--- src/rtl/mips_ctrl_pkg.sv ---
// Shared encodings for the multicycle MIPS main control: states, opcodes, ALU_OP codes.
// MC_CTRL_ADDI_EN adds the addi states to the state enum.
package mips_ctrl_pkg;

  typedef enum logic [3:0] {
    StFetch   = 4'd0,
    StDecode  = 4'd1,
    StMemAdr  = 4'd2,
    StMemRd   = 4'd3,
    StMemWb   = 4'd4,
    StMemWr   = 4'd5,
    StRtypeEx = 4'd6,
    StRtypeWb = 4'd7,
    StBeqEx   = 4'd8,
    StJumpEx  = 4'd9
`ifdef MC_CTRL_ADDI_EN
    ,
    StAddiEx  = 4'd10,
    StAddiWb  = 4'd11
`endif
  } state_e;

  localparam logic [5:0] OP_RTYPE = 6'h00;
  localparam logic [5:0] OP_J     = 6'h02;
  localparam logic [5:0] OP_BEQ   = 6'h04;
  localparam logic [5:0] OP_ADDI  = 6'h08;
  localparam logic [5:0] OP_LW    = 6'h23;
  localparam logic [5:0] OP_SW    = 6'h2B;

  localparam logic [1:0] ALUOP_ADD   = 2'b00;
  localparam logic [1:0] ALUOP_SUB   = 2'b01;
  localparam logic [1:0] ALUOP_FUNCT = 2'b10;

  typedef struct packed {
    logic       pc_write;
    logic       pc_write_cond;
    logic       iord;
    logic       mem_read;
    logic       mem_write;
    logic       mem_to_reg;
    logic       ir_write;
    logic       alu_src_a;
    logic       reg_write;
    logic       reg_dst;
    logic       pc_en;
    logic [1:0] pc_source;
    logic [1:0] alu_src_b;
    logic [1:0] alu_op;
  } ctrl_t;

  function automatic logic op_is_mem(logic [5:0] op);
    return (op == OP_LW) || (op == OP_SW);
  endfunction

endpackage

--- src/rtl/mips_multicycle_control_if.sv ---
// Control/datapath bundle for the multicycle MIPS main control FSM.
// master = controller side, slave = datapath side.
interface mips_multicycle_control_if;

  logic [5:0] Op;
  logic       Zero;
  logic       mem_ready;

  logic       PCWrite;
  logic       PCWriteCond;
  logic       IorD;
  logic       MemRead;
  logic       MemWrite;
  logic       MemtoReg;
  logic       IRWrite;
  logic       ALUSrcA;
  logic       RegWrite;
  logic       RegDst;
  logic       PCEn;
  logic [1:0] PCSource;
  logic [1:0] ALUSrcB;
  logic [1:0] ALU_OP;
  logic       illegal;
  logic [3:0] state_o;

  modport master (
    input  Op, Zero, mem_ready,
    output PCWrite, PCWriteCond, IorD, MemRead, MemWrite, MemtoReg, IRWrite, ALUSrcA,
           RegWrite, RegDst, PCEn, PCSource, ALUSrcB, ALU_OP, illegal, state_o
  );

  modport slave (
    output Op, Zero, mem_ready,
    input  PCWrite, PCWriteCond, IorD, MemRead, MemWrite, MemtoReg, IRWrite, ALUSrcA,
           RegWrite, RegDst, PCEn, PCSource, ALUSrcB, ALU_OP, illegal, state_o
  );

endinterface

--- src/rtl/mc_ctrl_outdec.sv ---
// Combinational decode of control state (plus mem_ready and Zero) to datapath controls.
// MC_CTRL_ADDI_EN adds the addi execute/writeback decodes.
module mc_ctrl_outdec
  import mips_ctrl_pkg::*;
(
  input  state_e state,
  input  logic   mem_ready,
  input  logic   zero,
  output ctrl_t  ctrl
);

  always_comb begin
    ctrl = '0;
    case (state)
      StFetch: begin
        ctrl.mem_read  = 1'b1;
        ctrl.alu_src_b = 2'b01;
        ctrl.alu_op    = ALUOP_ADD;
        ctrl.ir_write  = mem_ready;
        ctrl.pc_write  = mem_ready;
      end
      StDecode: begin
        ctrl.alu_src_b = 2'b11;
        ctrl.alu_op    = ALUOP_ADD;
      end
      StMemAdr: begin
        ctrl.alu_src_a = 1'b1;
        ctrl.alu_src_b = 2'b10;
        ctrl.alu_op    = ALUOP_ADD;
      end
      StMemRd: begin
        ctrl.mem_read = 1'b1;
        ctrl.iord     = 1'b1;
      end
      StMemWb: begin
        ctrl.reg_write  = 1'b1;
        ctrl.mem_to_reg = 1'b1;
      end
      StMemWr: begin
        ctrl.mem_write = 1'b1;
        ctrl.iord      = 1'b1;
      end
      StRtypeEx: begin
        ctrl.alu_src_a = 1'b1;
        ctrl.alu_op    = ALUOP_FUNCT;
      end
      StRtypeWb: begin
        ctrl.reg_write = 1'b1;
        ctrl.reg_dst   = 1'b1;
      end
      StBeqEx: begin
        ctrl.alu_src_a     = 1'b1;
        ctrl.alu_op        = ALUOP_SUB;
        ctrl.pc_write_cond = 1'b1;
        ctrl.pc_source     = 2'b01;
      end
      StJumpEx: begin
        ctrl.pc_write  = 1'b1;
        ctrl.pc_source = 2'b10;
      end
`ifdef MC_CTRL_ADDI_EN
      StAddiEx: begin
        ctrl.alu_src_a = 1'b1;
        ctrl.alu_src_b = 2'b10;
        ctrl.alu_op    = ALUOP_ADD;
      end
      StAddiWb: begin
        ctrl.reg_write = 1'b1;
      end
`endif
      // Unused encodings drive nothing.
      default: ;
    endcase
    ctrl.pc_en = ctrl.pc_write | (ctrl.pc_write_cond & zero);
  end

endmodule

--- src/rtl/mips_multicycle_control.sv ---
// Multicycle MIPS main control: state register and next-state logic; outputs via mc_ctrl_outdec.
// MC_CTRL_ADDI_EN adds opcode 0x08 (addi) through ADDI_EX/ADDI_WB.
module mips_multicycle_control
  import mips_ctrl_pkg::*;
(
  input logic                      clk,
  input logic                      rst_n,
  mips_multicycle_control_if.master bus
);

  state_e state_q, state_d;
  logic   illegal;
  ctrl_t  ctrl;

  always_ff @(posedge clk or negedge rst_n) begin
    if (!rst_n) begin
      state_q <= StFetch;
    end else begin
      state_q <= state_d;
    end
  end

  always_comb begin
    state_d = StFetch;
    illegal = 1'b0;
    case (state_q)
      StFetch:  state_d = bus.mem_ready ? StDecode : StFetch;
      StDecode: begin
        if (op_is_mem(bus.Op)) begin
          state_d = StMemAdr;
        end else begin
          case (bus.Op)
            OP_RTYPE: state_d = StRtypeEx;
            OP_BEQ:   state_d = StBeqEx;
            OP_J:     state_d = StJumpEx;
`ifdef MC_CTRL_ADDI_EN
            OP_ADDI:  state_d = StAddiEx;
`endif
            default: begin
              illegal = 1'b1;
              state_d = StFetch;
            end
          endcase
        end
      end
      StMemAdr:  state_d = (bus.Op == OP_SW) ? StMemWr : StMemRd;
      StMemRd:   state_d = bus.mem_ready ? StMemWb : StMemRd;
      StMemWb:   state_d = StFetch;
      StMemWr:   state_d = bus.mem_ready ? StFetch : StMemWr;
      StRtypeEx: state_d = StRtypeWb;
      StRtypeWb: state_d = StFetch;
      StBeqEx:   state_d = StFetch;
      StJumpEx:  state_d = StFetch;
`ifdef MC_CTRL_ADDI_EN
      StAddiEx:  state_d = StAddiWb;
      StAddiWb:  state_d = StFetch;
`endif
      default:   state_d = StFetch;
    endcase
  end

  mc_ctrl_outdec u_outdec (
    .state     (state_q),
    .mem_ready (bus.mem_ready),
    .zero      (bus.Zero),
    .ctrl      (ctrl)
  );

  assign bus.PCWrite     = ctrl.pc_write;
  assign bus.PCWriteCond = ctrl.pc_write_cond;
  assign bus.IorD        = ctrl.iord;
  assign bus.MemRead     = ctrl.mem_read;
  assign bus.MemWrite    = ctrl.mem_write;
  assign bus.MemtoReg    = ctrl.mem_to_reg;
  assign bus.IRWrite     = ctrl.ir_write;
  assign bus.ALUSrcA     = ctrl.alu_src_a;
  assign bus.RegWrite    = ctrl.reg_write;
  assign bus.RegDst      = ctrl.reg_dst;
  assign bus.PCEn        = ctrl.pc_en;
  assign bus.PCSource    = ctrl.pc_source;
  assign bus.ALUSrcB     = ctrl.alu_src_b;
  assign bus.ALU_OP      = ctrl.alu_op;
  assign bus.illegal     = illegal;
  assign bus.state_o     = state_q;

endmodule

--- src/flat_wrapper.sv ---
// flat-port wrapper written by rule: the top's interface ports become plain ports
module mips_multicycle_control_flat import mips_ctrl_pkg::*;
  (clk, rst_n, bus_Op, bus_Zero, bus_mem_ready, bus_PCWrite, bus_PCWriteCond, bus_IorD, bus_MemRead, bus_MemWrite, bus_MemtoReg, bus_IRWrite, bus_ALUSrcA, bus_RegWrite, bus_RegDst, bus_PCEn, bus_PCSource, bus_ALUSrcB, bus_ALU_OP, bus_illegal, bus_state_o);
  mips_multicycle_control_if bus_i ();
  input logic clk;
  input logic rst_n;
  input wire logic [$bits(bus_i.Op)-1:0] bus_Op;
  input wire logic [$bits(bus_i.Zero)-1:0] bus_Zero;
  input wire logic [$bits(bus_i.mem_ready)-1:0] bus_mem_ready;
  output wire logic [$bits(bus_i.PCWrite)-1:0] bus_PCWrite;
  output wire logic [$bits(bus_i.PCWriteCond)-1:0] bus_PCWriteCond;
  output wire logic [$bits(bus_i.IorD)-1:0] bus_IorD;
  output wire logic [$bits(bus_i.MemRead)-1:0] bus_MemRead;
  output wire logic [$bits(bus_i.MemWrite)-1:0] bus_MemWrite;
  output wire logic [$bits(bus_i.MemtoReg)-1:0] bus_MemtoReg;
  output wire logic [$bits(bus_i.IRWrite)-1:0] bus_IRWrite;
  output wire logic [$bits(bus_i.ALUSrcA)-1:0] bus_ALUSrcA;
  output wire logic [$bits(bus_i.RegWrite)-1:0] bus_RegWrite;
  output wire logic [$bits(bus_i.RegDst)-1:0] bus_RegDst;
  output wire logic [$bits(bus_i.PCEn)-1:0] bus_PCEn;
  output wire logic [$bits(bus_i.PCSource)-1:0] bus_PCSource;
  output wire logic [$bits(bus_i.ALUSrcB)-1:0] bus_ALUSrcB;
  output wire logic [$bits(bus_i.ALU_OP)-1:0] bus_ALU_OP;
  output wire logic [$bits(bus_i.illegal)-1:0] bus_illegal;
  output wire logic [$bits(bus_i.state_o)-1:0] bus_state_o;
  assign bus_i.Op = bus_Op;
  assign bus_i.Zero = bus_Zero;
  assign bus_i.mem_ready = bus_mem_ready;
  assign bus_PCWrite = bus_i.PCWrite;
  assign bus_PCWriteCond = bus_i.PCWriteCond;
  assign bus_IorD = bus_i.IorD;
  assign bus_MemRead = bus_i.MemRead;
  assign bus_MemWrite = bus_i.MemWrite;
  assign bus_MemtoReg = bus_i.MemtoReg;
  assign bus_IRWrite = bus_i.IRWrite;
  assign bus_ALUSrcA = bus_i.ALUSrcA;
  assign bus_RegWrite = bus_i.RegWrite;
  assign bus_RegDst = bus_i.RegDst;
  assign bus_PCEn = bus_i.PCEn;
  assign bus_PCSource = bus_i.PCSource;
  assign bus_ALUSrcB = bus_i.ALUSrcB;
  assign bus_ALU_OP = bus_i.ALU_OP;
  assign bus_illegal = bus_i.illegal;
  assign bus_state_o = bus_i.state_o;
  mips_multicycle_control u_core (.clk(clk), .rst_n(rst_n), .bus(bus_i));
endmodule
--- config.mk ---
export PLATFORM = ihp-sg13g2
export DESIGN_NAME = mips_multicycle_control_flat
export DESIGN_NICKNAME = d
export VERILOG_FILES = /design/src/rtl/mips_ctrl_pkg.sv /design/src/rtl/mips_multicycle_control_if.sv /design/src/rtl/mc_ctrl_outdec.sv /design/src/rtl/mips_multicycle_control.sv /design/src/flat_wrapper.sv
export SDC_FILE = /design/constraint.sdc
export NUM_CORES = 1
export LEC_CHECK = 0
export BUFFER_PORTS_ARGS = -buffer_cell sg13g2_buf_2
export CAP_MARGIN = 10
export CORE_AREA = 22 22 85 88
export CTS_CLUSTER_SIZE = 4
export DETAILED_ROUTE_END_ITERATION = 12
export DIE_AREA = 0 0 107 110
export PLACE_DENSITY_LB_ADDON = 0.1
export SLEW_MARGIN = 20
export SYNTH_ARGS = -nofsm -noshare
export SYNTH_HDL_FRONTEND = slang
export SYNTH_SLANG_ARGS = --single-unit
--- constraint.sdc ---
create_clock -name clk -period 2 [get_ports clk]
set_input_delay 0.5 -clock clk [delete_from_list [all_inputs] [get_ports clk]]
set_output_delay 0.5 -clock clk [all_outputs]
set_load 0.03 [all_outputs]
# After elaboration in Yosys (flattened, before gate mapping)
# Cells that the tools add are included.
# W data, S select, Z words.
# totals
ff_bits	4
input_bits	10
output_inout_bits	22
word_cells	47
# op_classes
n_eq_ne	13
muxes	23
bitwise_logic	2
n_reduce_logical	8
# op_table
cell	n
$pmux W4 S6	1
$eq A4 B3 Y1 const B	4
$mux W1	13
$eq A6 B6 Y1 const B	2
$pmux W4 S3	1
$mux W3	3
$eq A4 B2 Y1 const B	2
$eq A4 B4 Y1 const B	2
$pmux W2 S2	2
$eq A6 B2 Y1 const B	1
$eq A6 B3 Y1 const B	1
$logic_not A6 Y1	1
$pmux W2 S3	1
$reduce_or A2 Y1	3
$reduce_or A3 Y1	2
$eq A4 B1 Y1 const B	1
$logic_not A4 Y1	1
$mux W4	1
$pmux W1 S2	1
$and A1 B1 Y1	1
$logic_or A1 B1 Y1	1
$or A1 B1 Y1	1

# Longest topological paths before layout
# Gate-level depths: netlist of the first run.
# depth
ltp_word	5
depth_mapped	5
depth_no_buf	4

# Hierarchy
# Synthesis of the first run repeated with hierarchy kept, for this count alone.
# unflattened
hier_cells	77
hier_area_um2	941.7
# by_module_without_submodules
module	n_inst	cells_each	area_each_um2	seq_area_each_um2
mips_multicycle_control	1	43	582.4	196.0
mc_ctrl_outdec	1	34	359.3	0.0

# Worst setup path after synthesis of the first run
# No wires, ideal clock.
# synth_path
path_kind	in2out
startpoint	input bus_mem_ready
endpoint	output bus_PCEn
arrival_time_ns	1.086
t_required_ns	1.500
setup_slack_ns	0.414
stages	4
n_path_buf	0
path_cell_list	nand2b_1 > mux2_1 > nor3_2 > a21o_1
# synth_via
elab_chain_cells	2
# synth_lines
element	line_no	rtl
start, declared	flat_wrapper.sv:9	input wire logic [$bits(bus_i.mem_ready)-1:0] bus_mem_ready;
$pmux W1 S2	mc_ctrl_outdec.sv:14	case (state)
named net bus_PCWrite	flat_wrapper.sv:10	output wire logic [$bits(bus_i.PCWrite)-1:0] bus_PCWrite;
$or A1 B1 Y1	mc_ctrl_outdec.sv:74	ctrl.pc_en = ctrl.pc_write | (ctrl.pc_write_cond & zero);
end, declared	flat_wrapper.sv:20	output wire logic [$bits(bus_i.PCEn)-1:0] bus_PCEn;
# The timed path passes the listed nets, and every way through them passes these cells.

# Final worst setup path of the first run
# layout_path
startpoint	input bus_Op[1]
endpoint	output bus_illegal
# layout_via
elab_chain_cells	5
elab_cells_between_ends	10
cone_classes	4 x eq/ne; 3 x mux; 3 x reduce/logical
# layout_lines
element	line_no	rtl
start, declared	flat_wrapper.sv:7	input wire logic [$bits(bus_i.Op)-1:0] bus_Op;
$eq A6 B3 Y1 (tied with other cells)	mips_multicycle_control.sv:32	case (bus.Op)
$reduce_or A3 Y1 (no source line)	n/a	
$mux W1	mips_multicycle_control.sv:32	
$mux W1 (*)	mips_multicycle_control.sv:29	if (op_is_mem(bus.Op)) begin
$mux W1 (*)	mips_multicycle_control.sv:26	case (state_q)
end, declared	flat_wrapper.sv:24	output wire logic [$bits(bus_i.illegal)-1:0] bus_illegal;
# Every way passes the cells marked *; elsewhere a longest branch is shown, timed or not.

==> flow_summary.yaml, run 1 <==
finish:
  num-fill-cells: 304
  area_growth_pct: 31.68
  finalInstanceArea_um2: 1154
  drive_gt1_share_pct: 37.14
  fin_nets: 117
  antennaDiodeCount: 0
  largest_reg_flops: 4
grt:
  track_usage_pct: 2.974
  grt_pass1_wl_mm: 3.772
  grt_max_degree: 9
  antenna_found_initial: 0
  grt_pass1_vias: 593
  grt-ovfl-total: 0
timing:
  slew_headroom_pct: 93.51
  slew_viol_final: 0
  finalSetupViolations: 0
  fin_crit_sh_pct: 80.25
  rsz0062_at_grt: "false"
  fmax_ghz: 0.6231
  finalHoldViolCount: 0
  layout_min_cycle_time_ns: 1.605
  fanout_violations: 0
  worstMarginPinSlew_ns: 0.1626
  clock-skew-final_ns: 0.0006839
  setup_tns_ns: 0
logic_synthesis:
  synthTopCellsByCount: "11 x nor2_1, 8 x nor3_1, 7 x nand2b_1"
  yosysTopAreaCell: "dfrbpq_1"
  syn_inst: 71
  ys_seq_area_share_pct: 22.36
  syn_area_um2: 876.4
  yosysWarnings: 1
  yosysMostFrequentCell: "nor2_1"
  synth_cell_types: 24
  ys_ff_latch: 4
  synth_area_leaders: "dfrbpq_1 22%, nor2_1 9.1%, nor3_1 8.3%, nand2b_1 7.2%, nor4_2 5.0%"
  avgSynthCellArea_um2: 12.34
  ys.flop_type: "dfrbpq_1"
  synth_nets: 81
  netlist.area_leader.share_pct: 22.36
detailed_routing:
  avgViaCountPerCell: 5.295
  dr.first_iter.drc_count: 39
  wire_per_inst_um: 23.59
  postRouteAntennaNets: 0
  drc: 0
  vias: 556
  drtPass1Iterations: 4
  routed_wl_mm: 2.477
flow_run:
  maxCapViolations: 0
floorplanning:
  die-area_um2: 11770
  die_x_um: 107
  fp.coreArea_um2: 4041
  die_h_um: 110
  pin_count: 32
  taps: 0
  placement_rows: 17
  start_util_pct: 21.69
critical_path:
  path_class: "primary input to output port"
  crit_fanout: 4
  arrival_ns: 1.11
  required_ns: 1.50
  path_cells: "buf_2, nor4_2, nand2b_1, and2_1, nor2_1, buf_2"
  reg2reg_depth: 6
  startpoint_type: "primary input"
  crit_top_cell: "buf_2"
  end_kind: "output port"
  max_stage_delay_ns: 0.16
  cp_slowest_cell: "nor4_2"
clock_tree:
  cts-root-buf: "buf_2"
  clock_path_buffers: 2
  hold_buffers: 0
  cts_buffers: 3
  insertion_delay_ns: 0.13
  clkTransAtPathRegs_ns: 0.03
  cts_setup_buffers: 0
  cts_resized: 0
  cts-htree-levels: 1
  cts_num_sinks: 4
  tritoncts: "built"
pwr:
  p_per_area_nw_per_um2: 344.5
  p_leak_uw: 0.1813
  vdd_drop_max_mv: 1.948
place:
  dpl_cell_area_um2: 1127
  gp_congestion: 0.5110
  numPortBuffers: 31
  dp_hpwl_mm: 2.180
worst_hold_path:
  hold_depth: 3
  min_path_type: "flip-flop to flip-flop"
run_status:
  outcome: "completed"
[cells by family after synthesis]
| group | Yosys count | share of synthesized area (%) |
|---|---|---|
| AND/OR/NAND/NOR | 46 | 51.97 |
| AO/OA/AOI/OAI | 9 | 10.14 |
| buffers and inverters | 9 | 10.14 |
| flip-flops | 4 | 22.36 |
| XOR/XNOR | 2 | 3.313 |
| multiplexers | 1 | 2.070 |
[routing by layer]
layer   vias to the layer above  global-route usage [%]  wire length [um]
Metal5                        -                       0                 0
Metal2                      246                   7.721              1430
Metal4                        0                       0                 0
Metal1                      310                       -                 -
Metal3                        0                   4.522              1046
[power breakdown]
group,internal [uW],switching [uW]
Combinational,78.7,137
Sequential,123,10.8
Clock,29.2,18.6
[cell usage in the layout, fill, tap and decap left out, drive strengths merged, types with 2 or more instances in the layout]
cell	Yosys	layout
nand2b	7	7
nand3	3	3
and2	4	4
nand3b	3	3
a21oi	3	3
inv	4	4
o21ai	4	4
buf	5	39
nand2	2	2
a21o	2	2
nor4	2	2
nor3	10	10
nor2	11	11
dfrbpq	4	4
[worst paths after layout]
| check | from | slack (ns) | to |
|---|---|---|---|
| max in group asynchronous | rst_n | 1.42 | u_core.bus.state_o[1]$_DFF_PN0_ |
| min in group asynchronous | rst_n | 0.56 | u_core.bus.state_o[0]$_DFF_PN0_ |
| max reg2reg | u_core.bus.state_o[2]$_DFF_PN0_ | 0.97 | u_core.bus.state_o[0]$_DFF_PN0_ |
| min reg2reg | u_core.bus.state_o[0]$_DFF_PN0_ | 0.51 | u_core.bus.state_o[2]$_DFF_PN0_ |
| max | bus_Op[1] | 0.39 | bus_illegal |
| min | u_core.bus.state_o[0]$_DFF_PN0_ | 0.51 | u_core.bus.state_o[2]$_DFF_PN0_ |
[per-stage QoR]
| step | hold slack, ns | instances | power, uW | worst slack (ns) | utilization [%] |
|---|---|---|---|---|---|
| finish | 0.5083 | 105 | 397.6 | 0.3950 | 28.56 |
| global route | 0.5567 | 105 | 426.5 | 0.3256 | 28.56 |
| CTS | 0.5175 | 105 | 405.1 | 0.3848 | 28.56 |
| detailed placement | 0.5116 | 102 | 355.3 | 0.3876 | 27.88 |
| global placement | 0.5227 | 102 | 358.3 | 0.3917 | 27.88 |
| floorplan | 0.4588 | 71 | 278.1 | 0.4145 | - |
[critical path, delay by kind of cell]
family / cells / cell delay, ns
simple gates: 4 / 0.41
buf+inv: 2 / 0.19
[area by class of cell]
cell class / count / area (um2) / share of cell area, %
clock buffers: 3 / 27.22 / 2.358
inverters: 4 / 21.77 / 1.887
multi-input cells: 58 / 591.5 / 51.26
flip-flops and latches: 4 / 196.0 / 16.98
repair buffers: 36 / 317.5 / 27.52
(Power assumes the default switching activity.)
==> run 2: changes to the inputs <==
==> constraint.sdc (replaced) <==
create_clock -name clk -period 1.55 [get_ports clk]
set_input_delay 0.3875 -clock clk [delete_from_list [all_inputs] [get_ports clk]]
set_output_delay 0.3875 -clock clk [all_outputs]
set_load 0.03 [all_outputs]
==> run 2 against run 1 <==
Against the previous run: critical path depth unchanged; non-clock buffer count unchanged; global-route usage increased by 0.072 points; sequential power increased by 32%; register-to-register slack got worse by 0.47 ns; first-iteration DRC count increased by 5.1%; clock power increased by 32%; die area unchanged; largest cell class unchanged; highest routed layer is now Metal4.
==> flow_summary.yaml, run 2 (synthesis results as in run 1) <==
grt:
  grt_pass1_vias: 555
  grt-ovfl-total: 0
  grt_pass1_wl_mm: 3.736
  grt_max_degree: 9
  antenna_found_initial: 0
  track_usage_pct: 3.046
clock_tree:
  cts_resized: 0
  cts-htree-levels: 1
  clkTransAtPathRegs_ns: 0.03
  cts_num_sinks: 4
  hold_buffers: 0
  insertion_delay_ns: 0.14
  cts-root-buf: "buf_2"
  tritoncts: "built"
  cts_setup_buffers: 0
  clock_path_buffers: 2
  cts_buffers: 3
detailed_routing:
  avgViaCountPerCell: 5.171
  routed_wl_mm: 2.587
  highest_layer: "Metal4"
  vias: 543
  postRouteAntennaNets: 0
  drc: 0
  dr.first_iter.drc_count: 41
  dr_wl_metal4_um: 10
  wire_per_inst_um: 24.64
  wl_metal2_mm: 1.532
  drtPass1Iterations: 4
  metal3_length_mm: 1.044
pwr:
  clock_power_share_pct: 12.3
  p_switching_uw: 216.2
  p_per_area_nw_per_um2: 445.8
  sw_frac_of_total_pct: 42.03
  pwr-share-seq_pct: 34.4
  p_leak_uw: 0.1797
  finalPower_uw: 514.4
  internal_power_uw: 298.0
  vdd_drop_max_mv: 1.260
  comb_power_share_pct: 53.2
timing:
  fanout_violations: 0
  worstMarginPinSlew_ns: 0.1677
  layout_min_cycle_time_ns: 1.382
  slew_headroom_pct: 93.31
  clock-skew-final_ns: 0.003153
  finalHoldViolCount: 0
  fin_crit_sh_pct: 89.18
  fmax_ghz: 0.7235
  rsz0062_at_grt: "false"
  setup_tns_ns: 0
  finalSetupViolations: 0
  slew_viol_final: 0
run_status:
  outcome: "completed"
floorplanning:
  die_x_um: 107
  die_h_um: 110
  start_util_pct: 21.69
  pin_count: 32
  die-area_um2: 11770
  taps: 0
  fp.coreArea_um2: 4041
  placement_rows: 17
place:
  numPortBuffers: 31
  gp_congestion: 0.5043
  dp_hpwl_mm: 2.200
worst_hold_path:
  hold_start: "u_core.bus.state_o[0]$_DFF_PN0_"
  hold_end: "u_core.bus.state_o[2]$_DFF_PN0_"
  min_path_type: "flip-flop to flip-flop"
  hold_depth: 2
finish:
  fin_nets: 117
  area_growth_pct: 31.68
  largest_reg_flops: 4
  final_common_cell: "buf_2"
  layout_common_cells: "34 x buf_2, 11 x nor2_1, 8 x nor3_1"
  antennaDiodeCount: 0
  drive_gt1_share_pct: 37.14
critical_path:
  required_ns: 1.16
  startpoint_type: "primary input"
  arrival_ns: 0.99
  crit_start: "bus_Op[1]"
  crit_fanout: 4
  worst_r2r_startpoint: "u_core.bus.state_o[2]$_DFF_PN0_"
  reg2reg_depth: 6
  r2r_slack_ns: 0.50
  path_class: "primary input to output port"
  end_kind: "output port"
  r2r_end: "u_core.bus.state_o[0]$_DFF_PN0_"
flow_run:
  maxCapViolations: 0
run 2: cell counts in the layout (fill, tap and decap cells not counted):
No cell type changed its count.
run 2: how the worst max path moves through the flow:
stage / cells past startpoint / to / slack, ns
2_1_floorplan: 4 / bus_PCEn / 0.17
3_3_place_gp: 6 / bus_illegal / 0.17
3_5_place_dp: 6 / bus_illegal / 0.15
4_1_cts: 6 / bus_illegal / 0.15
5_1_grt: 5 / bus_illegal / 0.07
6_report: 6 / bus_illegal / 0.17
run 2: routing by layer:
| layer | track usage (%) | vias up |
|---|---|---|
| Metal5 | 0 | - |
| Metal2 | 8.538 | 229 |
| Metal1 | - | 310 |
| Metal4 | 0 | 0 |
| Metal3 | 4.140 | 4 |
run 2: power by group through the flow:
stage,Clock (uW),Combinational (uW),Sequential [uW]
global placement,0,283,179
finish,63.3,274,177
detailed placement,0,281,179
CTS,64.9,281,178
global route,70.1,300,180
floorplan,0,173,186
run 2: critical path: stages:
cell and delay [ns]:
buf_2 0.08, nor4_2 0.16, nand2b_1 0.10, and2_1 0.10, nor2_1 0.04, buf_2 0.11
run 2: final cells by class:
type	instances	area, um2
inverters	4	21.77
clock buffers	3	27.22
flip-flops and latches	4	196.0
multi-input cells	58	591.5
repair buffers	36	317.5
fillers	310	2887
run 2: through the flow:
step           instance area [um2]  setup WS, ns  hold WS, ns  utilization [%]  cells
2_1_floorplan                876.4        0.1729       0.4588                -     71
6_report                      1154        0.1677       0.4130            28.56    105
4_1_cts                       1154        0.1514       0.4193            28.56    105
3_5_place_dp                  1127        0.1549       0.4160            27.88    102
3_3_place_gp                  1127        0.1690       0.4188            27.88    102
5_1_grt                       1154       0.07411       0.4428            28.56    105
